This design was run with a modified .lib file in place of the original IHP SG13G2 PDK's. Gate delays, capacitances and power were changed (see the excerpt below), so these are not the results of the original IHP SG13G2. The PDK's .lef, .gds and wire RC files are unchanged.

$ cat config.mk
export PLATFORM = ihp-sg13g2
export DESIGN_NAME = serial_add_8bit_flat
export DESIGN_NICKNAME = d
export VERILOG_FILES = /design/src/rtl/serial_add_8bit_if.sv /design/src/rtl/serial_add_8bit.sv /design/src/flat_wrapper.sv
export SDC_FILE = /design/constraint.sdc
export NUM_CORES = 1
export LEC_CHECK = 0
export ABC_AREA = 1
export BUFFER_PORTS_ARGS = -buffer_cell sg13g2_buf_2
export CAP_MARGIN = 20
export CORE_MARGIN = 24
export CORE_UTILIZATION = 35
export CTS_BUF_LIST = sg13g2_buf_16
export CTS_CLUSTER_DIAMETER = 150
export DETAILED_ROUTE_END_ITERATION = 16
export LIB_FILES = /design/modified/sg13g2_stdcell_typ_1p20V_25C.lib
export PLACE_DENSITY = 0.64
export SLEW_MARGIN = 0
export SYNTH_ARGS = -nofsm -noshare
export SYNTH_HDL_FRONTEND = slang
export SYNTH_SLANG_ARGS = --single-unit
$ cat constraint.sdc
create_clock -name clk -period 0.9 [get_ports clk]
set_input_delay 0.045 -clock clk [delete_from_list [all_inputs] [get_ports clk]]
set_output_delay 0.045 -clock clk [all_outputs]
set_load 0.01 [all_outputs]
$ cat src/rtl/serial_add_8bit_if.sv
// Operand/result handshake bundle for the bit-serial adder.
// The master side presents operands and consumes results; the slave side is the adder.
interface serial_add_8bit_if #(
    parameter int WIDTH = 8
);
    logic             in_valid;
    logic             in_ready;
    logic [WIDTH-1:0] A;
    logic [WIDTH-1:0] B;
    logic             Cin;
    logic             out_valid;
    logic             out_ready;
    logic [WIDTH-1:0] S;
    logic             Cout;

    modport master (
        output in_valid, A, B, Cin, out_ready,
        input  in_ready, out_valid, S, Cout
    );

    modport slave (
        input  in_valid, A, B, Cin, out_ready,
        output in_ready, out_valid, S, Cout
    );
endinterface

$ cat src/rtl/serial_add_8bit.sv
// Bit-serial adder: one full-adder cell plus a carry flop, LSB first.
// It computes S = (A + B + Cin) mod 2^WIDTH and Cout = carry out of the MSB.
// Used beside the serial subtractor to recover the minuend from D and B.
// The result register S only changes on the final bit, so consumers never see
// partial sums.
module serial_add_8bit #(
    parameter int WIDTH = 8
) (
    input  logic                 clk,
    input  logic                 rst,
    serial_add_8bit_if.slave     bus
);
    localparam int CNT_W = (WIDTH > 1) ? $clog2(WIDTH) : 1;
    localparam logic [CNT_W-1:0] CNT_LAST = CNT_W'(WIDTH - 1);

    typedef enum logic [1:0] {
        ST_IDLE = 2'd0,
        ST_RUN  = 2'd1,
        ST_DONE = 2'd2
    } state_t;

    // Single-bit full adder; returns {carry, sum}.
    function automatic logic [1:0] full_add(input logic a, input logic b, input logic c);
        logic sum_v;
        logic carry_v;
        sum_v   = a ^ b ^ c;
        carry_v = (a & b) | (c & (a ^ b));
        return {carry_v, sum_v};
    endfunction

    state_t           state_q,     state_d;
    logic [WIDTH-1:0] a_q,         a_d;
    logic [WIDTH-1:0] b_q,         b_d;
    logic [WIDTH-1:0] res_q,       res_d;
    logic             c_q,         c_d;
    logic [CNT_W-1:0] cnt_q,       cnt_d;
    logic [WIDTH-1:0] s_q,         s_d;
    logic             cout_q,      cout_d;
    logic             in_ready_q,  in_ready_d;
    logic             out_valid_q, out_valid_d;
    logic [1:0]       fa_s;
    logic [WIDTH-1:0] res_next_s;

    // Full-adder cell on the current LSBs and the shifted-in result word.
    always_comb begin
        fa_s       = full_add(a_q[0], b_q[0], c_q);
        res_next_s = {fa_s[0], res_q[WIDTH-1:1]};
    end

    // Next-state and next-output computation for the handshake/shift sequencer.
    always_comb begin
        state_d     = state_q;
        a_d         = a_q;
        b_d         = b_q;
        res_d       = res_q;
        c_d         = c_q;
        cnt_d       = cnt_q;
        s_d         = s_q;
        cout_d      = cout_q;
        in_ready_d  = in_ready_q;
        out_valid_d = out_valid_q;

        case (state_q)
            ST_IDLE: begin
                if (bus.in_valid) begin
                    a_d        = bus.A;
                    b_d        = bus.B;
                    c_d        = bus.Cin;
                    res_d      = {WIDTH{1'b0}};
                    cnt_d      = {CNT_W{1'b0}};
                    in_ready_d = 1'b0;
                    state_d    = ST_RUN;
                end else begin
                    state_d = ST_IDLE;
                end
            end
            ST_RUN: begin
                res_d = res_next_s;
                a_d   = {1'b0, a_q[WIDTH-1:1]};
                b_d   = {1'b0, b_q[WIDTH-1:1]};
                c_d   = fa_s[1];
                cnt_d = cnt_q + CNT_W'(1);
                if (cnt_q == CNT_LAST) begin
                    // Last bit: publish the whole word and the final carry together.
                    s_d         = res_next_s;
                    cout_d      = fa_s[1];
                    out_valid_d = 1'b1;
                    cnt_d       = {CNT_W{1'b0}};
                    state_d     = ST_DONE;
                end else begin
                    state_d = ST_RUN;
                end
            end
            ST_DONE: begin
                if (bus.out_ready) begin
                    out_valid_d = 1'b0;
                    in_ready_d  = 1'b1;
                    state_d     = ST_IDLE;
                end else begin
                    state_d = ST_DONE;
                end
            end
            default: begin
                in_ready_d  = 1'b1;
                out_valid_d = 1'b0;
                state_d     = ST_IDLE;
            end
        endcase
    end

    // State, datapath and registered outputs; reset aborts any operation in flight.
    always_ff @(posedge clk) begin
        if (rst) begin
            state_q     <= ST_IDLE;
            a_q         <= {WIDTH{1'b0}};
            b_q         <= {WIDTH{1'b0}};
            res_q       <= {WIDTH{1'b0}};
            c_q         <= 1'b0;
            cnt_q       <= {CNT_W{1'b0}};
            s_q         <= {WIDTH{1'b0}};
            cout_q      <= 1'b0;
            in_ready_q  <= 1'b1;
            out_valid_q <= 1'b0;
        end else begin
            state_q     <= state_d;
            a_q         <= a_d;
            b_q         <= b_d;
            res_q       <= res_d;
            c_q         <= c_d;
            cnt_q       <= cnt_d;
            s_q         <= s_d;
            cout_q      <= cout_d;
            in_ready_q  <= in_ready_d;
            out_valid_q <= out_valid_d;
        end
    end

    assign bus.in_ready  = in_ready_q;
    assign bus.out_valid = out_valid_q;
    assign bus.S         = s_q;
    assign bus.Cout      = cout_q;
endmodule
$ cat src/flat_wrapper.sv
// flat-port wrapper written by rule: the top's interface ports become plain ports
module serial_add_8bit_flat 
#(
    parameter int WIDTH = 8
)
  (clk, rst, bus_in_valid, bus_A, bus_B, bus_Cin, bus_out_ready, bus_in_ready, bus_out_valid, bus_S, bus_Cout);
  serial_add_8bit_if #(.WIDTH(WIDTH)) bus_i ();
  input  logic clk;
  input  logic rst;
  input wire logic [$bits(bus_i.in_valid)-1:0] bus_in_valid;
  input wire logic [$bits(bus_i.A)-1:0] bus_A;
  input wire logic [$bits(bus_i.B)-1:0] bus_B;
  input wire logic [$bits(bus_i.Cin)-1:0] bus_Cin;
  input wire logic [$bits(bus_i.out_ready)-1:0] bus_out_ready;
  output wire logic [$bits(bus_i.in_ready)-1:0] bus_in_ready;
  output wire logic [$bits(bus_i.out_valid)-1:0] bus_out_valid;
  output wire logic [$bits(bus_i.S)-1:0] bus_S;
  output wire logic [$bits(bus_i.Cout)-1:0] bus_Cout;
  assign bus_i.in_valid = bus_in_valid;
  assign bus_i.A = bus_A;
  assign bus_i.B = bus_B;
  assign bus_i.Cin = bus_Cin;
  assign bus_i.out_ready = bus_out_ready;
  assign bus_in_ready = bus_i.in_ready;
  assign bus_out_valid = bus_i.out_valid;
  assign bus_S = bus_i.S;
  assign bus_Cout = bus_i.Cout;
  serial_add_8bit #(.WIDTH(WIDTH)) u_core (.clk(clk), .rst(rst), .bus(bus_i));
endmodule
$ cat ihp-sg13g2_excerpts/config.mk
# Excerpt of ihp-sg13g2/config.mk
# The design's config.mk overrides what is set with ?=.
export DONT_USE_CELLS += \
sg13g2_lgcp_1 \
sg13g2_sighold \
sg13g2_slgcp_1 \
sg13g2_dfrbp_2
export IO_PLACER_V ?= Metal2
export IO_PLACER_H ?= Metal3
export MIN_ROUTING_LAYER    ?= Metal2
export MAX_ROUTING_LAYER    ?= Metal5
$ cat ihp-sg13g2_excerpts/tech.lef
# Excerpt of ihp-sg13g2/lef/sg13g2_tech.lef
LAYER Metal1
  TYPE ROUTING ;
  DIRECTION HORIZONTAL ;
  PITCH 0.42 ;
  WIDTH 0.16 ;
END Metal1
LAYER Metal2
  TYPE ROUTING ;
  DIRECTION VERTICAL ;
  PITCH 0.48 ;
  WIDTH 0.20 ;
END Metal2
LAYER Metal3
  TYPE ROUTING ;
  DIRECTION HORIZONTAL ;
  PITCH 0.42 ;
  WIDTH 0.20 ;
END Metal3
LAYER Metal4
  TYPE ROUTING ;
  DIRECTION VERTICAL ;
  PITCH 0.48 ;
  WIDTH 0.20 ;
END Metal4
LAYER Metal5
  TYPE ROUTING ;
  DIRECTION HORIZONTAL ;
  PITCH 0.42 ;
  WIDTH 0.20 ;
END Metal5
# Excerpt of ihp-sg13g2/lef/sg13g2_stdcell.lef
SITE CoreSite
  CLASS CORE ;
  SIZE 0.48 BY 3.78 ;
END CoreSite
$ cat ihp-sg13g2_excerpts/setRC.tcl
# Excerpt of ihp-sg13g2/setRC.tcl
# kohm/um and pF/um, for estimates until the routed wires are extracted.
set_layer_rc -layer Metal2 -resistance 2.53519E-03 -capacitance 1.69121E-04
set_layer_rc -layer Metal3 -resistance 1.54329E-03 -capacitance 1.82832E-04
set_layer_rc -layer Metal4 -resistance 6.31424E-04 -capacitance 1.66454E-04
set_layer_rc -layer Metal5 -resistance 6.84051E-04 -capacitance 8.57431E-05
set_wire_rc -signal -resistance 2.07259E-03 -capacitance 1.73072E-04
set_wire_rc -clock -resistance 2.48603E-03 -capacitance 1.44812E-04
$ cat ihp-sg13g2_excerpts/modified/cells.lib
/* modified .lib: these are not the original PDK's values */
/* Excerpt of the modified library that the flow read. It holds, for a selection of cell families,
   the type with the most instances after synthesis (run 1). Some cells of the worst setup path
   after synthesis (run 1) are included. Delay tables are given for some arcs of that path, cut to
   the rows and columns near its slews and loads. Further tables are examples, with their first few
   index points only. Everything else is left out. */
/* /design/modified/sg13g2_stdcell_typ_1p20V_25C.lib (modified) */
library (sg13g2_stdcell_typ_1p20V_25C) {
  delay_model : table_lookup;
  capacitive_load_unit (1,pf);
  leakage_power_unit : "1pW";
  time_unit : "1ns";
  voltage_unit : "1V";
  input_threshold_pct_fall : 50;
  input_threshold_pct_rise : 50;
  nom_voltage : 1.2;
  output_threshold_pct_fall : 50;
  output_threshold_pct_rise : 50;
  slew_lower_threshold_pct_fall : 20;
  slew_lower_threshold_pct_rise : 20;
  slew_upper_threshold_pct_fall : 80;
  slew_upper_threshold_pct_rise : 80;
  power_lut_template (POWER_7x7ds1) {
    variable_1 : input_transition_time;
    variable_2 : total_output_net_capacitance;
  }
  lu_table_template (TIMING_DELAY_7x7ds1) {
    variable_1 : input_net_transition;
    variable_2 : total_output_net_capacitance;
  }
  power_lut_template (passive_POWER_7x1ds1) {
    variable_1 : input_transition_time;
  }
  cell (sg13g2_a21oi_1) {
    area : 9.072;
    cell_leakage_power : 161.413;
    pin (Y) {
      direction : "output";
      function : "!((A1*A2)+B1)";
      timing () {
        related_pin : "A1";
        timing_sense : negative_unate;
        timing_type : combinational;
        cell_rise (TIMING_DELAY_7x7ds1) {
          index_1 ("0.0186, 0.0966, 0.174");
          index_2 ("0.001, 0.0234");
          values ( \
            "0.0370591, 0.141175", \
            "0.0573918, 0.166818", \
            "0.0685219, 0.188377" \
          );
        }
      }
      internal_power () {
        related_pin : "B1";
        rise_power (POWER_7x7ds1) {
          index_1 ("0.0186, 0.0966, 0.174");
          index_2 ("0.001, 0.0234, 0.039");
          values ( \
            "0.00191816, 0.00230087, 0.00226557", \
            "0.00186732, 0.00208801, 0.00212909", \
            "0.00199903, 0.00202253, 0.00207343" \
          );
        }
      }
    }
    pin (A1) {
      direction : "input";
      capacitance : 0.00268239;
      rise_capacitance : 0.00265747;
      fall_capacitance : 0.00270731;
    }
    pin (A2) {
      direction : "input";
      capacitance : 0.00271405;
      rise_capacitance : 0.00275528;
      fall_capacitance : 0.00267281;
    }
    pin (B1) {
      direction : "input";
      capacitance : 0.00256168;
      rise_capacitance : 0.00262443;
      fall_capacitance : 0.00249893;
    }
  }
  cell (sg13g2_buf_4) {
    area : 14.5152;
    cell_leakage_power : 411.572;
    pin (X) {
      direction : "output";
      function : "A";
      timing () {
        related_pin : "A";
        timing_sense : positive_unate;
        timing_type : combinational;
        cell_rise (TIMING_DELAY_7x7ds1) {
          index_1 ("0.0186, 0.0966");
          index_2 ("0.001, 0.0936");
          values ( \
            "0.0389745, 0.0805596", \
            "0.0619091, 0.104145" \
          );
        }
      }
    }
    pin (A) {
      direction : "input";
      capacitance : 0.00459067;
      rise_capacitance : 0.00478541;
      fall_capacitance : 0.00439594;
    }
  }
  cell (sg13g2_dfrbpq_1) {
    area : 48.9888;
    cell_leakage_power : 1005.72;
    pin (Q) {
      direction : "output";
      function : "IQ";
      timing () {
        related_pin : "CLK";
        timing_sense : non_unate;
        timing_type : rising_edge;
        cell_fall (TIMING_DELAY_7x7ds1) {
          index_1 ("0.0186, 0.0966");
          index_2 ("0.0234, 0.039");
          values ( \
            "0.198662, 0.231544", \
            "0.23451, 0.267523" \
          );
        }
      }
    }
    pin (CLK) {
      direction : "input";
      capacitance : 0.00249271;
      rise_capacitance : 0.00267242;
      fall_capacitance : 0.00228306;
      internal_power () {
        rise_power (passive_POWER_7x1ds1) {
          index_1 ("0.0186, 0.0966");
          values ( \
            "0.00872697, 0.0084218" \
          );
        }
      }
    }
    pin (D) {
      direction : "input";
      capacitance : 0.00127766;
      rise_capacitance : 0.00126858;
      fall_capacitance : 0.00128675;
    }
    pin (RESET_B) {
      direction : "input";
      capacitance : 0.00457799;
      rise_capacitance : 0.00458693;
      fall_capacitance : 0.00457054;
    }
    ff (IQ,IQN) {
      clear : "RESET_B'";
      clocked_on : "CLK";
      next_state : "D";
    }
  }
  cell (sg13g2_inv_1) {
    area : 5.4432;
    cell_leakage_power : 108.996;
    pin (Y) {
      direction : "output";
      function : "!(A)";
    }
    pin (A) {
      direction : "input";
      capacitance : 0.00255203;
      rise_capacitance : 0.00259809;
      fall_capacitance : 0.00250598;
    }
  }
  cell (sg13g2_inv_4) {
    area : 10.8864;
    pin (Y) {
      direction : "output";
      function : "!(A)";
      timing () {
        related_pin : "A";
        timing_sense : negative_unate;
        timing_type : combinational;
        cell_rise (TIMING_DELAY_7x7ds1) {
          index_1 ("0.0186, 0.0966");
          index_2 ("0.001, 0.0936, 0.156");
          values ( \
            "0.0137022, 0.0692159, 0.104809", \
            "0.0254741, 0.103996, 0.140966" \
          );
        }
      }
    }
    pin (A) {
      direction : "input";
      capacitance : 0.00998678;
      rise_capacitance : 0.0101658;
      fall_capacitance : 0.00980762;
    }
  }
  cell (sg13g2_nand2_2) {
    area : 10.8864;
    cell_leakage_power : 289.071;
    pin (Y) {
      direction : "output";
      function : "!(A*B)";
      timing () {
        related_pin : "A";
        timing_sense : negative_unate;
        timing_type : combinational;
        cell_fall (TIMING_DELAY_7x7ds1) {
          index_1 ("0.0186, 0.0966");
          index_2 ("0.001, 0.0468, 0.078");
          values ( \
            "0.0194313, 0.0899409, 0.136489", \
            "0.0340649, 0.118919, 0.166034" \
          );
        }
      }
    }
    pin (A) {
      direction : "input";
      capacitance : 0.00648628;
      rise_capacitance : 0.0065937;
      fall_capacitance : 0.00637887;
    }
    pin (B) {
      direction : "input";
      capacitance : 0.00662723;
      rise_capacitance : 0.00690468;
      fall_capacitance : 0.00634978;
    }
  }
  cell (sg13g2_nor2_1) {
    area : 7.2576;
    cell_leakage_power : 147.604;
    pin (Y) {
      direction : "output";
      function : "!(A+B)";
      internal_power () {
        related_pin : "B";
        rise_power (POWER_7x7ds1) {
          index_1 ("0.0186, 0.0966, 0.174");
          index_2 ("0.001, 0.0234, 0.039");
          values ( \
            "0.00118087, 0.00140174, 0.00140306", \
            "0.00113677, 0.00126783, 0.00128661", \
            "0.00121823, 0.00125614, 0.0012662" \
          );
        }
      }
    }
    pin (A) {
      direction : "input";
      capacitance : 0.00252376;
      rise_capacitance : 0.00250011;
      fall_capacitance : 0.00254742;
    }
    pin (B) {
      direction : "input";
      capacitance : 0.00242282;
      rise_capacitance : 0.002484;
      fall_capacitance : 0.00236163;
    }
  }
  cell (sg13g2_nor2b_1) {
    area : 9.072;
    pin (Y) {
      direction : "output";
      function : "!(A+!B_N)";
      timing () {
        related_pin : "A";
        timing_sense : negative_unate;
        timing_type : combinational;
        cell_fall (TIMING_DELAY_7x7ds1) {
          index_1 ("0.0186, 0.0966");
          index_2 ("0.001, 0.0234, 0.039");
          values ( \
            "0.0120257, 0.0405419, 0.0595161", \
            "0.0236936, 0.0658834, 0.0865057" \
          );
        }
      }
    }
    pin (A) {
      direction : "input";
      capacitance : 0.00242649;
      rise_capacitance : 0.00248783;
      fall_capacitance : 0.00236515;
    }
    pin (B_N) {
      direction : "input";
      capacitance : 0.00188072;
      rise_capacitance : 0.00190579;
      fall_capacitance : 0.00185566;
    }
  }
  cell (sg13g2_nor3_1) {
    area : 9.072;
    pin (Y) {
      direction : "output";
      function : "!(A+B+C)";
      timing () {
        related_pin : "B";
        timing_sense : negative_unate;
        timing_type : combinational;
        cell_rise (TIMING_DELAY_7x7ds1) {
          index_1 ("0.0186, 0.0966");
          index_2 ("0.001, 0.0234");
          values ( \
            "0.0392308, 0.148591", \
            "0.0530656, 0.164392" \
          );
        }
      }
      timing () {
        related_pin : "C";
        timing_sense : negative_unate;
        timing_type : combinational;
        cell_fall (TIMING_DELAY_7x7ds1) {
          index_1 ("0.0186, 0.0966");
          index_2 ("0.001, 0.0234");
          values ( \
            "0.0131253, 0.0403189", \
            "0.0260829, 0.0656937" \
          );
        }
      }
    }
    pin (A) {
      direction : "input";
      capacitance : 0.00249911;
      rise_capacitance : 0.00246521;
      fall_capacitance : 0.00253301;
    }
    pin (B) {
      direction : "input";
      capacitance : 0.00250848;
      rise_capacitance : 0.0025005;
      fall_capacitance : 0.00251646;
    }
    pin (C) {
      direction : "input";
      capacitance : 0.00240597;
      rise_capacitance : 0.00247023;
      fall_capacitance : 0.00234171;
    }
  }
  cell (sg13g2_o21ai_1) {
    area : 9.072;
    cell_leakage_power : 131.706;
    pin (Y) {
      direction : "output";
      function : "!((A1+A2)*B1)";
      timing () {
        related_pin : "A1";
        timing_sense : negative_unate;
        timing_type : combinational;
        cell_rise (TIMING_DELAY_7x7ds1) {
          index_1 ("0.0186, 0.0966, 0.174");
          index_2 ("0.001, 0.0234");
          values ( \
            "0.0641678, 0.214682", \
            "0.0915344, 0.245791", \
            "0.109329, 0.272414" \
          );
        }
      }
    }
    pin (A1) {
      direction : "input";
      capacitance : 0.00407958;
      rise_capacitance : 0.00419166;
      fall_capacitance : 0.00396749;
    }
    pin (A2) {
      direction : "input";
      capacitance : 0.00404213;
      rise_capacitance : 0.00426832;
      fall_capacitance : 0.00381593;
    }
    pin (B1) {
      direction : "input";
      capacitance : 0.00388365;
      rise_capacitance : 0.00399254;
      fall_capacitance : 0.00377476;
    }
  }
  cell (sg13g2_tiehi) {
    area : 7.2576;
    cell_leakage_power : 87.0991;
    pin (L_HI) {
      direction : "output";
      function : "1";
    }
  }
}
# results with the modified .lib
== Word-level counts from Yosys, hierarchy flattened ==
Index checks and enable logic that the tools add are counted.
Cells by class
  add/sub/neg operators: 1
  eq/ne operators: 6
  muxes and demuxes: 21
  bitwise logic cells: 7
  reduce and logical (&&, ||, !) cells: 6
Operators with widths (count)
  8-bit one-hot mux with 2 select lines: 3
  8-bit two-way mux: 3
  1-bit two-way mux: 6
  3-bit two-way mux: 2
  1-bit one-hot mux with 3 select lines: 2
  2-bit one-hot mux with 3 select lines: 1
  3-bit one-hot mux with 2 select lines: 1
  3-bit AND reduction: 2
  2-bit two-way mux: 2
  2-bit inequality test (second input constant): 2
  2-bit AND reduction: 2
  3-bit by 1-bit adder with 3-bit output (second input constant): 1
  3-bit equality test (second input constant): 1
  1-bit bitwise AND: 2
  2-bit by 1-bit equality test with 1-bit output (second input constant): 1
  2-bit equality test (second input constant): 1
  2-bit zero test: 1
  2-bit by 1-bit inequality test with 1-bit output (second input constant): 1
  1-bit inverter: 2
  1-bit one-hot mux with 2 select lines: 1
  2-bit nonzero test: 1
  1-bit bitwise XOR: 2
  1-bit bitwise OR: 1
Storage, ports and cells
  register bits: 41
  input bits: 21
  word-level logic and storage cells: 51

== Depth between registers and ports, before layout ==
Gate-level depths: netlist (run 1).
  depth in word-level cells: 4
  gate-level depth with buffers: 7
  depth with buffers taken out: 7

== Worst setup path before layout (run 1) ==
OpenSTA, ideal clock, no wires.
  path type: reg-to-reg
  start: register u_core.state_q[1]
  end: register u_core.b_q[5]
  arrival: 0.491 ns
  setup slack: 0.298 ns
  stages on the path, launching flop included: 8
  buffers on the path: 1
  clock period less this slack: 0.602 ns
  cell sequence: dfrbpq_1 > inv_8 > nand2_2 > inv_4 > buf_4 > nor2b_1 > nor3_1 > nor3_1
On the way
  word-level cells in the longest chain between the ends: 3
  elaborated cells between the ends (all ways): 6
  classes of those cells: eq/ne: 2; mux: 1; reduce/logical: 3
Ends and longest elaborated chain
  from (decl): RTL line serial_add_8bit.sv:31  | state_t state_q, state_d;
  from (signal assigned): RTL line serial_add_8bit.sv:125  | state_q <= state_d;
  2-bit by 1-bit equality test with 1-bit output or 2-bit zero test (tied branches): RTL line serial_add_8bit.sv:63  | case (state_q)
  2-bit nonzero test (no line) or 2-bit inequality test (tied branches)
  2-bit AND reduction (no line)
  to (signal assigned): RTL line serial_add_8bit.sv:116  | b_q <= {WIDTH{1'b0}};
  to (decl): RTL line serial_add_8bit.sv:33  | logic [WIDTH-1:0] b_q, b_d;
Parallel ways exist; a longest one is shown, timed or not.
A chain may end at the register's enable or synchronous reset.

== Final worst setup path (run 1) ==
  start: register u_core.state_q[1]
  end: register u_core.b_q[1]
Same word-level chain as after synthesis.

== The excerpt's cells in the synthesized netlist (run 1) ==
Cells by type
  nor2_1: count 66, area of all instances 479.0 um2
  nor3_1: count 44, area of all instances 399.2 um2
  dfrbpq_1: count 40, area of all instances 1959.6 um2
  nor2b_1: count 39, area of all instances 353.8 um2
  inv_1: count 14, area of all instances 76.2 um2
  a21oi_1: count 10, area of all instances 90.7 um2
  buf_4: count 6, area of all instances 87.1 um2
  nand2_2: count 3, area of all instances 32.7 um2
  inv_4: count 2, area of all instances 21.8 um2
  o21ai_1: count 1, area of all instances 9.1 um2
  tiehi: count 1, area of all instances 7.3 um2
  types not in the excerpt (8): count 11, area of all instances 121.6 um2
  all cells: count 237, area of all instances 3637.9 um2

== Slew, load and delay along the worst setup path after synthesis (run 1) ==
OpenSTA, ideal clock, no wires.
Start of the path
  path type: reg-to-reg
  launch clock arrival: 0.0000 ns
Arcs
  dfrbpq_1: arc CLK->Q, edges rise->fall, input slew 0.0000 ns, fanout 5, load capacitance 0.0343 pF, arc delay 0.2130 ns
  inv_8: arc A->Y, edges fall->rise, input slew 0.1055 ns, fanout 3, load capacitance 0.0116 pF, arc delay 0.0299 ns
  nand2_2: arc A->Y, edges rise->fall, input slew 0.0236 ns, fanout 10, load capacitance 0.0356 pF, arc delay 0.0743 ns
  inv_4: arc A->Y, edges fall->rise, input slew 0.0829 ns, fanout 6, load capacitance 0.0239 pF, arc delay 0.0418 ns
  buf_4: arc A->X, edges rise->rise, input slew 0.0349 ns, fanout 10, load capacitance 0.0268 pF, arc delay 0.0554 ns
  nor2b_1: arc A->Y, edges rise->fall, input slew 0.0243 ns, fanout 1, load capacitance 0.0025 pF, arc delay 0.0149 ns
  nor3_1: arc B->Y, edges fall->rise, input slew 0.0120 ns, fanout 1, load capacitance 0.0025 pF, arc delay 0.0452 ns
  nor3_1: arc C->Y, edges rise->fall, input slew 0.0390 ns, fanout 1, load capacitance 0.0013 pF, arc delay 0.0169 ns
End of the path
  arrival: 0.4914 ns
  data required time: 0.7897 ns
  setup slack: 0.2982 ns

# results with the modified .lib
==> Flow_metrics.wiki, run 1 <==
{| class="wikitable"
! Metric !! Value
|-
| Status || finished, final reports clean
|-
| Antenna violations before repair || 0
|-
| Largest area contributor in the netlist || sg13g2_dfrbpq_1
|-
| Post-Route Skew || 3.179 ps
|-
| Largest net degree at the start of global routing || 9
|-
| Post-route design area || 4618 um2
|-
| First drt pass iteration count || 4
|-
| Power per cell area || 842.9 nW/um2
|-
| Max stage delay cell, worst path || sg13g2_dfrbpq_1
|-
| Worst min-delay path category || in -> reg
|-
| Clock power share || 41.9%
|-
| Most frequent standard cell in the layout excluding fill and tap cells || sg13g2_nor2_1
|-
| Synth Instances || 237
|-
| Share of the synthesized area in the top cell type || 53.87%
|-
| Number of global-route vias before repair || 1621
|-
| Top Ports || 32
|-
| Unrepaired setup endpoints after global routing || false
|-
| Shortest period the worst path allows || 737.5 ps
|-
| Count of filler cells inserted in the layout || 642
|-
| Die area || 22490 um2
|-
| TritonCTS clock tree || done
|-
| Share of total power consumed by net switching || 20.19%
|-
| Total internal power || 3.106 mW
|-
| Worst skew pair latency || 90 ps
|-
| # H-tree levels || 3
|-
| Worst path setup slack after routing || 162.5 ps
|-
| Maximum Capacitance Violations || 0
|-
| Net Switching || 0.7859 mW
|-
| Total global-route track usage || 4.049%
|-
| Number of post-CTS setup repair buffers || 0
|-
| Highest-count cells in the layout ignoring fill and taps || 66 x sg13g2_nor2_1, 44 x sg13g2_nor3_1, 40 x sg13g2_dfrbpq_1, 40 x sg13g2_tiehi, 39 x sg13g2_nor2b_1
|-
| Design Power || 3.892 mW
|-
| Final weighted congestion in routability-driven placement || 0.4633
|-
| Worst Max-Slew Pin Slew || 164.4 ps
|-
| Total half-perimeter wirelength after legalization and detailed placement || 4.635 mm
|-
| Total via count after detailed routing || 1590
|-
| Post-DRT Antenna Nets || 0
|-
| Worst setup EP type || flip-flop
|-
| Clock buffer depth || 2
|-
| Average wire per cell in the routed design || 19.11 um
|-
| Layout area overhead || 26.93%
|-
| Peak supply drop || 0.007403 V
|-
| Ranking of synthesized cells by area || sg13g2_dfrbpq_1 54%, sg13g2_nor2_1 13%, sg13g2_nor3_1 11%
|-
| Netlist area before placement || 3638 um2
|-
| Crit Path Class || reg -> reg
|-
| Setup total negative slack || 0 ps
|-
| CTS Hold Bufs || 0
|-
| Register area share after synthesis || 53.87%
|-
| Critical Path Fanout Max || 8
|-
| Share of layout cells above drive strength 1 || 15.79%
|-
| Row count || 26
|-
| Height of the chip || 150.0 um
|-
| CTS Root Buffer Type || sg13g2_buf_16
|-
| Number of remaining DRC errors || 0
|-
| Required time of the critical path || 880 ps
|-
| Total global routing overflow || 0
|-
| Slew Limit Fails || 0
|-
| Initial Util || 36.38%
|-
| List of cells traversed by the critical path || inv_8 -> nand2_2 -> buf_1 -> buf_1 -> nor2b_1 -> nor3_1 -> nor3_1
|-
| 1st-iter DRT viols || 65
|-
| Cts repair resizes || 0
|-
| Number of antenna diodes || 0
|-
| Leakage power of the design || 536.9 nW
|-
| Register share of total power || 51.8%
|-
| Buffering stage count on the worst path with inverters included || 3
|-
| Reg clk slew, reported paths || 10 ps
|-
| Total wire length after detailed routing || 6.174 mm
|-
| Number of synthesized register bits || 40
|-
| Post-layout net count || 346
|-
| Number of port buffers || 31
|-
| Period utilization || 81.95%
|-
| Relative max-transition margin || 93.45%
|-
| Yosys Warn Count || 1
|-
| Distinct cells, synth || 19
|-
| Max-fanout violation count || 0
|-
| Tapcell Cnt || 0
|-
| Worst path max stage delay || 240 ps
|-
| Number of hold violations in the final report || 0
|-
| Final number of setup-violating endpoints || 0
|-
| Sink Count || 40
|-
| Synthesized area per cell || 15.35 um2
|-
| Area of the placeable core || 10000 um2
|-
| Cell class contributing the biggest share of worst-path delay || buffers and inverters
|-
| Comb power frac || 6.3%
|-
| First-pass GRT wire length || 9.936 mm
|-
| Launching element type of the critical path || flip-flop
|-
| Setup slack at placement || 165.7 ps
|-
| Fmax achieved || 1356 MHz
|-
| Cell area after placement || 4209 um2
|-
| Arrival time at the worst endpoint || 710 ps
|-
| X dimension of the die || 150.0 um
|-
| Number of buffers added by the clock tree synthesis step || 9
|-
| Vias per cell || 4.923
|}
cell type report:
type                    instances  area [um2]  share of cell area [%]
flip-flops and latches         40        1960                   42.44
clock buffers                   9       408.2                   8.841
multi-input cells             169        1437                   31.12
tie cells                      40       290.3                   6.287
repair buffers                 48       406.4                   8.802
inverters                      17       116.1                   2.515
synthesized netlist by cell type, drive strengths merged:
library cell and count:
o21ai 1, tiehi 1, a21o 1, nor3 45
inv 17, dfrbpq 40, nand2 4, nor2 68
nor2b 39, buf 10, a21oi 11
routing by layer:
layer | routed length [um] | GRT usage (%)
Metal5 | 0 | 0
Metal2 | 3332 | 9.797
Metal3 | 2798 | 6.732
Metal4 | 43 | 0
flip-flops by register name, summed over array words and instances (netlist names):
signal                cells
u_core.a_q                8
u_core.b_q                8
u_core.bus.S              8
u_core.res_q              7
u_core.cnt_q              3
u_core.state_q            2
u_core.bus.Cout           1
u_core.bus.in_ready       1
u_core.bus.out_valid      1
u_core.c_q                1
final timing paths:
path / startpoint / endpoint / slack (ps) / cells after the start
max: u_core.state_q[1] / u_core.b_q[1] / 160 / 7
min reg2reg: u_core.cnt_q[2] / u_core.cnt_q[2] / 230 / 2
min: rst / u_core.res_q[1] / 50 / 2
max reg2reg: u_core.state_q[1] / u_core.b_q[1] / 160 / 7
power groups by stage:
stage                     combinational, mW  sequential (mW)  clock, mW
after global placement                0.239             2.02          0
after global routing                  0.286             2.02       1.73
after CTS                             0.244             2.02       1.67
after detailed placement              0.241             2.02          0
final                                 0.243             2.02       1.63
after floorplan                       0.169             2.02          0
stage by stage:
step	util, %	hold WS [ps]	instances
floorplan	-	89.58	276
global placement	42.09	141.2	314
detailed placement	42.09	144.1	314
CTS	46.17	40.00	323
global route	46.17	45.31	323
finish	46.17	51.10	323
cell families after synthesis:
family / Yosys count / synth area share [%]
simple gates: 156 / 36.01
other cells: 1 / 0.1995
flops: 40 / 53.87
compound gates: 13 / 3.491
buf+inv: 27 / 6.434
(Power assumes the default switching activity.)
==> run 2, diff against run 1 <==
==> constraint.sdc (replaced) <==
create_clock -name clk -period 0.8 [get_ports clk]
set_input_delay 0.04 -clock clk [delete_from_list [all_inputs] [get_ports clk]]
set_output_delay 0.04 -clock clk [all_outputs]
set_load 0.01 [all_outputs]
# results with the modified .lib
==> run 2 against run 1 <==
  * Final area grew 0.75%
  * Clock power grew 13%
  * Routed wire length grew 8.3%
  * Global-route usage grew 0.35 points
  * Critical path depth shrank 1
  * Non-clock buffer count grew 3
  * Setup slack lost 79 ps
  * Utilization grew 0.34 points
  * Clock skew shrank 0.99 ps
  * Combinational power grew 17%
  * Sequential power grew 12%
  * Register-to-register slack lost 80 ps
  * Largest cell class unchanged
==> Flow_metrics.wiki, run 2 (synthesized netlist as in run 1, its figures left out) <==
{| class="wikitable"
! Metric !! Value
|-
| Number of hold violations in the final report || 0 (unchanged)
|-
| Share of layout cells above drive strength 1 || 15.95% (+0.16 points)
|-
| Unrepaired setup endpoints after global routing || false
|-
| Depth of the worst register-to-register path || 6 (-1)
|-
| Relative max-transition margin || 93.78% (+0.33 points)
|-
| Launching element of the worst setup path || u_core.state_q[1]
|-
| Cts repair resizes || 0 (unchanged)
|-
| Highest-count cells in the layout ignoring fill and taps || 66 x sg13g2_nor2_1, 44 x sg13g2_nor3_1, 40 x sg13g2_dfrbpq_1, 40 x sg13g2_tiehi, 39 x sg13g2_nor2b_1
|-
| Layout area overhead || 27.88%
|-
| Peak supply drop || 0.004125 V (-44%)
|-
| Slew Limit Fails || 0 (unchanged)
|-
| Count of filler cells inserted in the layout || 616 (-4.0%)
|-
| TritonCTS clock tree || done
|-
| Startpoint of the lowest-slack register-to-register path || u_core.state_q[1]
|-
| First-pass GRT wire length || 10.76 mm (+8.3%)
|-
| List of cells traversed by the critical path || nor3_2 -> nor2_2 -> buf_1 -> buf_1 -> nor2_1 -> nor3_1
|-
| Area of the placeable core || 10000 um2 (unchanged)
|-
| Total internal power || 3.498 mW (+13%)
|-
| Max stage delay cell, worst path || sg13g2_dfrbpq_1
|-
| Comb power frac || 6.5% (+0.2 points)
|-
| Max-fanout violation count || 0 (unchanged)
|-
| Total global-route track usage || 4.396% (+0.35 points)
|-
| Leakage power of the design || 543.6 nW (+1.3%)
|-
| Critical register-to-register path endpoint || u_core.b_q[5]
|-
| Metal4 routed wirelength || 52 um (+21%)
|-
| Number of remaining DRC errors || 0 (unchanged)
|-
| Launching element type of the critical path || flip-flop
|-
| Worst skew pair latency || 90 ps (about the same)
|-
| Total wire length after detailed routing || 6.686 mm (+8.3%)
|-
| Antenna violations before repair || 0 (unchanged)
|-
| Worst reg2reg setup slack || 80 ps (-80 ps)
|-
| Post-Route Skew || 2.190 ps (-0.9893 ps)
|-
| Die area || 22490 um2 (unchanged)
|-
| Largest net degree at the start of global routing || 9 (unchanged)
|-
| Worst Max-Slew Pin Slew || 156.0 ps (-8.366 ps)
|-
| Height of the chip || 150.0 um (unchanged)
|-
| Net Switching || 0.9036 mW (+15%)
|-
| Number of port buffers || 31 (unchanged)
|-
| # H-tree levels || 3 (unchanged)
|-
| Setup total negative slack || 0 ps (unchanged)
|-
| First drt pass iteration count || 4 (unchanged)
|-
| Clock buffer depth || 2 (unchanged)
|-
| Crit Path Class || reg -> reg
|-
| Fmax achieved || 1396 MHz (+2.9%)
|-
| 1st-iter DRT viols || 106 (+63%)
|-
| Number of global-route vias before repair || 1727 (+6.5%)
|-
| Total global routing overflow || 0 (unchanged)
|-
| Critical Path Fanout Max || 7 (-1)
|-
| Total half-perimeter wirelength after legalization and detailed placement || 5.113 mm (+10%)
|-
| Number of antenna diodes || 0 (unchanged)
|-
| Average wire per cell in the routed design || 20.51 um (+7.3%)
|-
| Worst min-delay path category || in -> reg
|-
| Period utilization || 89.56% (+7.6 points)
|-
| Design Power || 4.402 mW (+13%)
|-
| Power per cell area || 946.2 nW/um2 (+12%)
|-
| Worst path max stage delay || 250 ps (about the same)
|-
| CTS Root Buffer Type || sg13g2_buf_16
|-
| Row count || 26 (unchanged)
|-
| Worst setup EP type || flip-flop
|-
| CTS Hold Bufs || 0 (unchanged)
|-
| CP most frequent cell || sg13g2_buf_1
|-
| Share of total power consumed by net switching || 20.53% (+0.33 points)
|-
| Maximum Capacitance Violations || 0 (unchanged)
|-
| Number of post-CTS setup repair buffers || 0 (unchanged)
|-
| Total via count after detailed routing || 1608 (+1.1%)
|-
| Number of buffers added by the clock tree synthesis step || 9 (unchanged)
|-
| Capturing element of the worst setup path || u_core.b_q[5]
|-
| Most frequent standard cell in the layout excluding fill and tap cells || sg13g2_nor2_1
|-
| Tapcell Cnt || 0 (unchanged)
|-
| Arrival time at the worst endpoint || 680 ps (-30 ps)
|-
| Shortest period the worst path allows || 716.5 ps (-21.02 ps)
|-
| Required time of the critical path || 770 ps (-110 ps)
|-
| Final weighted congestion in routability-driven placement || 0.4630 (about the same)
|-
| Post-layout net count || 349 (+0.87%)
|-
| Post-DRT Antenna Nets || 0 (unchanged)
|-
| X dimension of the die || 150.0 um (unchanged)
|-
| Initial Util || 36.38% (unchanged)
|-
| Status || finished, final reports clean
|-
| Clock power share || 42.0% (about the same)
|-
| Top Ports || 32 (unchanged)
|-
| Metal2 WL || 3.687 mm (+11%)
|-
| Reg clk slew, reported paths || 10 ps (about the same)
|-
| Register share of total power || 51.5% (-0.3 points)
|-
| Final number of setup-violating endpoints || 0 (unchanged)
|-
| Metal3 Routed Length || 2.946 mm (+5.3%)
|-
| Vias per cell || 4.933 (+0.20%)
|-
| Sink Count || 40 (unchanged)
|}
## run 2: critical path, delay by kind of cell, from the launching register on
kind / cells / cell delay (ps)
buffers and inverters: 2 / 160
AND/OR/NAND/NOR: 4 / 180
flip-flops: 1 / 250
## run 2: worst min-delay path by stage
stage,from,to,slack (ps),cells after the start
after global placement,bus_A[7],u_core.a_q[7],160,3
after floorplan,rst,u_core.bus.S[0],80,1
final,bus_A[7],u_core.a_q[7],70,3
after detailed placement,bus_A[7],u_core.a_q[7],160,3
after global routing,bus_A[7],u_core.a_q[7],70,3
after CTS,bus_A[7],u_core.a_q[7],70,3
## run 2: layout make-up
| cell class | count | area, um2 | area share (%) |
|---|---|---|---|
| inverters | 17 | 116.1 | 2.496 |
| clock buffers | 9 | 408.2 | 8.775 |
| repair buffers | 51 | 440.9 | 9.477 |
| tie cells | 40 | 290.3 | 6.240 |
| multi-input cells | 169 | 1437 | 30.89 |
| flip-flops and latches | 40 | 1960 | 42.12 |
## run 2: power by group through the flow
stage,Sequential (mW),Combinational (mW),Clock (mW)
floorplan,2.27,0.190,0
global placement,2.27,0.279,0
detailed placement,2.28,0.283,0
CTS,2.27,0.287,1.88
global route,2.28,0.335,1.95
finish,2.27,0.285,1.85
## run 2: routing by layer
layer	vias up	part of all wire [%]	GRT usage (%)
Metal1	928	-	-
Metal5	-	0	0
Metal4	0	0.78	0
Metal3	10	44	6.764
Metal2	670	55	11.35
## run 2: stage by stage
stage	util (%)	std cells	hold WS (ps)	area, um2	setup slack [ps]
floorplan	-	276	84.58	3921	198.2
global placement	42.43	317	162.0	4244	114.1
detailed placement	42.43	317	162.8	4244	87.32
CTS	46.52	326	67.39	4652	77.64
global route	46.52	326	68.98	4652	22.15
finish	46.52	326	73.10	4652	83.50
==> run 3, diff against run 2 <==
--- a/config.mk
+++ b/config.mk
@@ -8,13 +8,15 @@
 export ABC_AREA = 1
 export BUFFER_PORTS_ARGS = -buffer_cell sg13g2_buf_2
 export CAP_MARGIN = 20
+export CELL_PAD_IN_SITES_DETAIL_PLACEMENT = 1
+export CELL_PAD_IN_SITES_GLOBAL_PLACEMENT = 1
 export CORE_MARGIN = 24
 export CORE_UTILIZATION = 35
 export CTS_BUF_LIST = sg13g2_buf_16
 export CTS_CLUSTER_DIAMETER = 150
 export DETAILED_ROUTE_END_ITERATION = 16
 export LIB_FILES = /design/modified/sg13g2_stdcell_typ_1p20V_25C.lib
-export PLACE_DENSITY = 0.64
+export PLACE_DENSITY = 0.76
 export SLEW_MARGIN = 0
 export SYNTH_ARGS = -nofsm -noshare
 export SYNTH_HDL_FRONTEND = slang
# results with the modified .lib
==> run 3 against run 2 <==
  * Non-clock buffer count shrank 2
  * Power shrank 0.39%
  * Fmax grew 0.85%
  * Critical path depth shrank 1
  * Utilization shrank 0.20 points
  * Critical endpoint is now u_core.cnt_q[2]
  * Highest routed layer is now Metal3
==> Flow_metrics.wiki, run 3 (synthesized netlist as in run 1, its figures left out) <==
{| class="wikitable"
! Metric !! Value
|-
| Peak supply drop || 0.009182 V (+120%)
|-
| Total global routing overflow || 0 (unchanged)
|-
| Height of the chip || 150.0 um (unchanged)
|-
| Total wire length after detailed routing || 6.908 mm (+3.3%)
|-
| Setup total negative slack || 0 ps (unchanged)
|-
| First-pass GRT wire length || 11.38 mm (+5.7%)
|-
| Crit Path Class || reg -> reg
|-
| Cts repair resizes || 0 (unchanged)
|-
| X dimension of the die || 150.0 um (unchanged)
|-
| Initial Util || 36.38% (unchanged)
|-
| Metal4 routed wirelength || 0 um (-100%)
|-
| Total via count after detailed routing || 1606 (-0.12%)
|-
| Number of cells on the worst hold path || 2 (-1)
|-
| Number of antenna diodes || 0 (unchanged)
|-
| 1st-iter DRT viols || 61 (-42%)
|-
| Row count || 26 (unchanged)
|-
| CTS Root Buffer Type || sg13g2_buf_16
|-
| Metal3 Routed Length || 3.001 mm (+1.9%)
|-
| Endpoint with the worst hold slack || u_core.bus.Cout
|-
| Period utilization || 88.81% (-0.76 points)
|-
| Number of hold violations in the final report || 0 (unchanged)
|-
| Final number of setup-violating endpoints || 0 (unchanged)
|-
| Critical Path Fanout Max || 8 (+1)
|-
| Cell area after placement || 4224 um2 (-0.47%)
|-
| Final hold slack || 60.14 ps (-12.96 ps)
|-
| Power per cell area || 946.6 nW/um2 (about the same)
|-
| Clock buffer depth || 2 (unchanged)
|-
| Worst skew pair latency || 90 ps (about the same)
|-
| Number of port buffers || 31 (unchanged)
|-
| Sink Count || 40 (unchanged)
|-
| Largest net degree at the start of global routing || 9 (unchanged)
|-
| Die area || 22490 um2 (unchanged)
|-
| # H-tree levels || 3 (unchanged)
|-
| Unrepaired setup endpoints after global routing || false
|-
| Setup slack at placement || 98.19 ps (+10.86 ps)
|-
| Slew Limit Fails || 0 (unchanged)
|-
| Number of post-CTS setup repair buffers || 0 (unchanged)
|-
| Post-Route Skew || 4.461 ps (+2.271 ps)
|-
| Post-route design area || 4632 um2 (-0.43%)
|-
| Worst min-delay path category || in -> reg
|-
| Area of the placeable core || 10000 um2 (unchanged)
|-
| Max-fanout violation count || 0 (unchanged)
|-
| Relative max-transition margin || 93.03% (-0.75 points)
|-
| Metal2 WL || 3.907 mm (+6.0%)
|-
| Layout area overhead || 27.33%
|-
| Fmax achieved || 1408 MHz (+0.85%)
|-
| Top Ports || 32 (unchanged)
|-
| Final cell count without fillers || 324 (-0.61%)
|-
| Tapcell Cnt || 0 (unchanged)
|-
| Core occupancy in the finished layout || 46.32% (-0.20 points)
|-
| Total half-perimeter wirelength after legalization and detailed placement || 5.401 mm (+5.6%)
|-
| Shortest period the worst path allows || 710.4 ps (-6.062 ps)
|-
| TritonCTS clock tree || done
|-
| Average wire per cell in the routed design || 21.32 um (+4.0%)
|-
| Arrival time at the worst endpoint || 680 ps (about the same)
|-
| Required time of the critical path || 770 ps (about the same)
|-
| First drt pass iteration count || 4 (unchanged)
|-
| Total global-route track usage || 4.577% (+0.18 points)
|-
| Status || finished, final reports clean
|-
| Most frequent standard cell in the layout excluding fill and tap cells || sg13g2_nor2_1
|-
| Post-DRT Antenna Nets || 0 (unchanged)
|-
| Worst reg2reg setup slack || 90 ps (about the same)
|-
| Reg clk slew, reported paths || 10 ps (about the same)
|-
| Worst Max-Slew Pin Slew || 174.8 ps (+18.85 ps)
|-
| Highest-count cells in the layout ignoring fill and taps || 66 x sg13g2_nor2_1, 44 x sg13g2_nor3_1, 40 x sg13g2_dfrbpq_1, 40 x sg13g2_tiehi, 39 x sg13g2_nor2b_1
|-
| Hold wc startpoint || rst
|-
| Number of remaining DRC errors || 0 (unchanged)
|-
| Worst setup EP type || flip-flop
|-
| Placed Cells incl. Taps || 315 (-0.63%)
|-
| Depth of the worst register-to-register path || 5 (-1)
|-
| Share of layout cells above drive strength 1 || 16.05% (+0.098 points)
|-
| Antenna violations before repair || 0 (unchanged)
|-
| Leakage power of the design || 499.4 nW (-8.1%)
|-
| CTS Hold Bufs || 0 (unchanged)
|-
| Design Power || 4.385 mW (-0.39%)
|-
| Number of global-route vias before repair || 1835 (+6.3%)
|-
| Vias per cell || 4.957 (+0.49%)
|-
| Number of buffers added by the clock tree synthesis step || 9 (unchanged)
|-
| Worst path setup slack after routing || 89.56 ps (+6.062 ps)
|-
| Launching element type of the critical path || flip-flop
|-
| Final weighted congestion in routability-driven placement || 0.4702 (+1.6%)
|-
| Maximum Capacitance Violations || 0 (unchanged)
|-
| Critical register-to-register path endpoint || u_core.cnt_q[2]
|-
| Startpoint of the lowest-slack register-to-register path || u_core.state_q[1]
|-
| Post-layout net count || 347 (-0.57%)
|}
-- run 3: cell types whose count changed in the layout (fill, tap and decap cells not counted), sizes merged --
cell  previous run  this run
buf             60        58
-- run 3: routing by layer --
metal	vias up	track usage [%]	part of all wire (%)
Metal1	925	-	-
Metal2	681	11.60	57
Metal3	0	7.210	43
Metal4	0	0	0
Metal5	-	0	0
-- run 3: worst max-delay path: stages, from the launching register on --
cell	delay, ps
sg13g2_dfrbpq_1	250
sg13g2_nor3_2	50
sg13g2_nor2_2	80
sg13g2_buf_1	100
sg13g2_a21oi_1	70
sg13g2_nor2_1	40
-- run 3: area by class of cell --
type / instances / area, um2
sequential: 40 / 1960
multi-input combinational: 169 / 1437
inverter: 17 / 116.1
tie: 40 / 290.3
clock buffer: 9 / 408.2
fill: 721 / 5369
timing repair buffer: 49 / 420.9
-- run 3: how the worst max path moves through the flow --
stage                                 start               to  slack [ps]
after floorplan           u_core.state_q[1]    u_core.b_q[5]         200
after global placement    u_core.state_q[1]  u_core.res_q[7]         120
after detailed placement  u_core.state_q[1]  u_core.cnt_q[2]         100
after CTS                 u_core.state_q[1]  u_core.res_q[7]          80
after global routing      u_core.state_q[1]  u_core.res_q[7]          30
final                     u_core.state_q[1]  u_core.cnt_q[2]          90
-- run 3: power by group --
| part | total (mW) | internal, mW | switching, mW |
|---|---|---|---|
| combinational | 0.284 | 0.0958 | 0.188 |
| clock | 1.83 | 1.16 | 0.667 |
| sequential | 2.27 | 2.24 | 0.0320 |
| total | 4.38 | 3.50 | 0.888 |
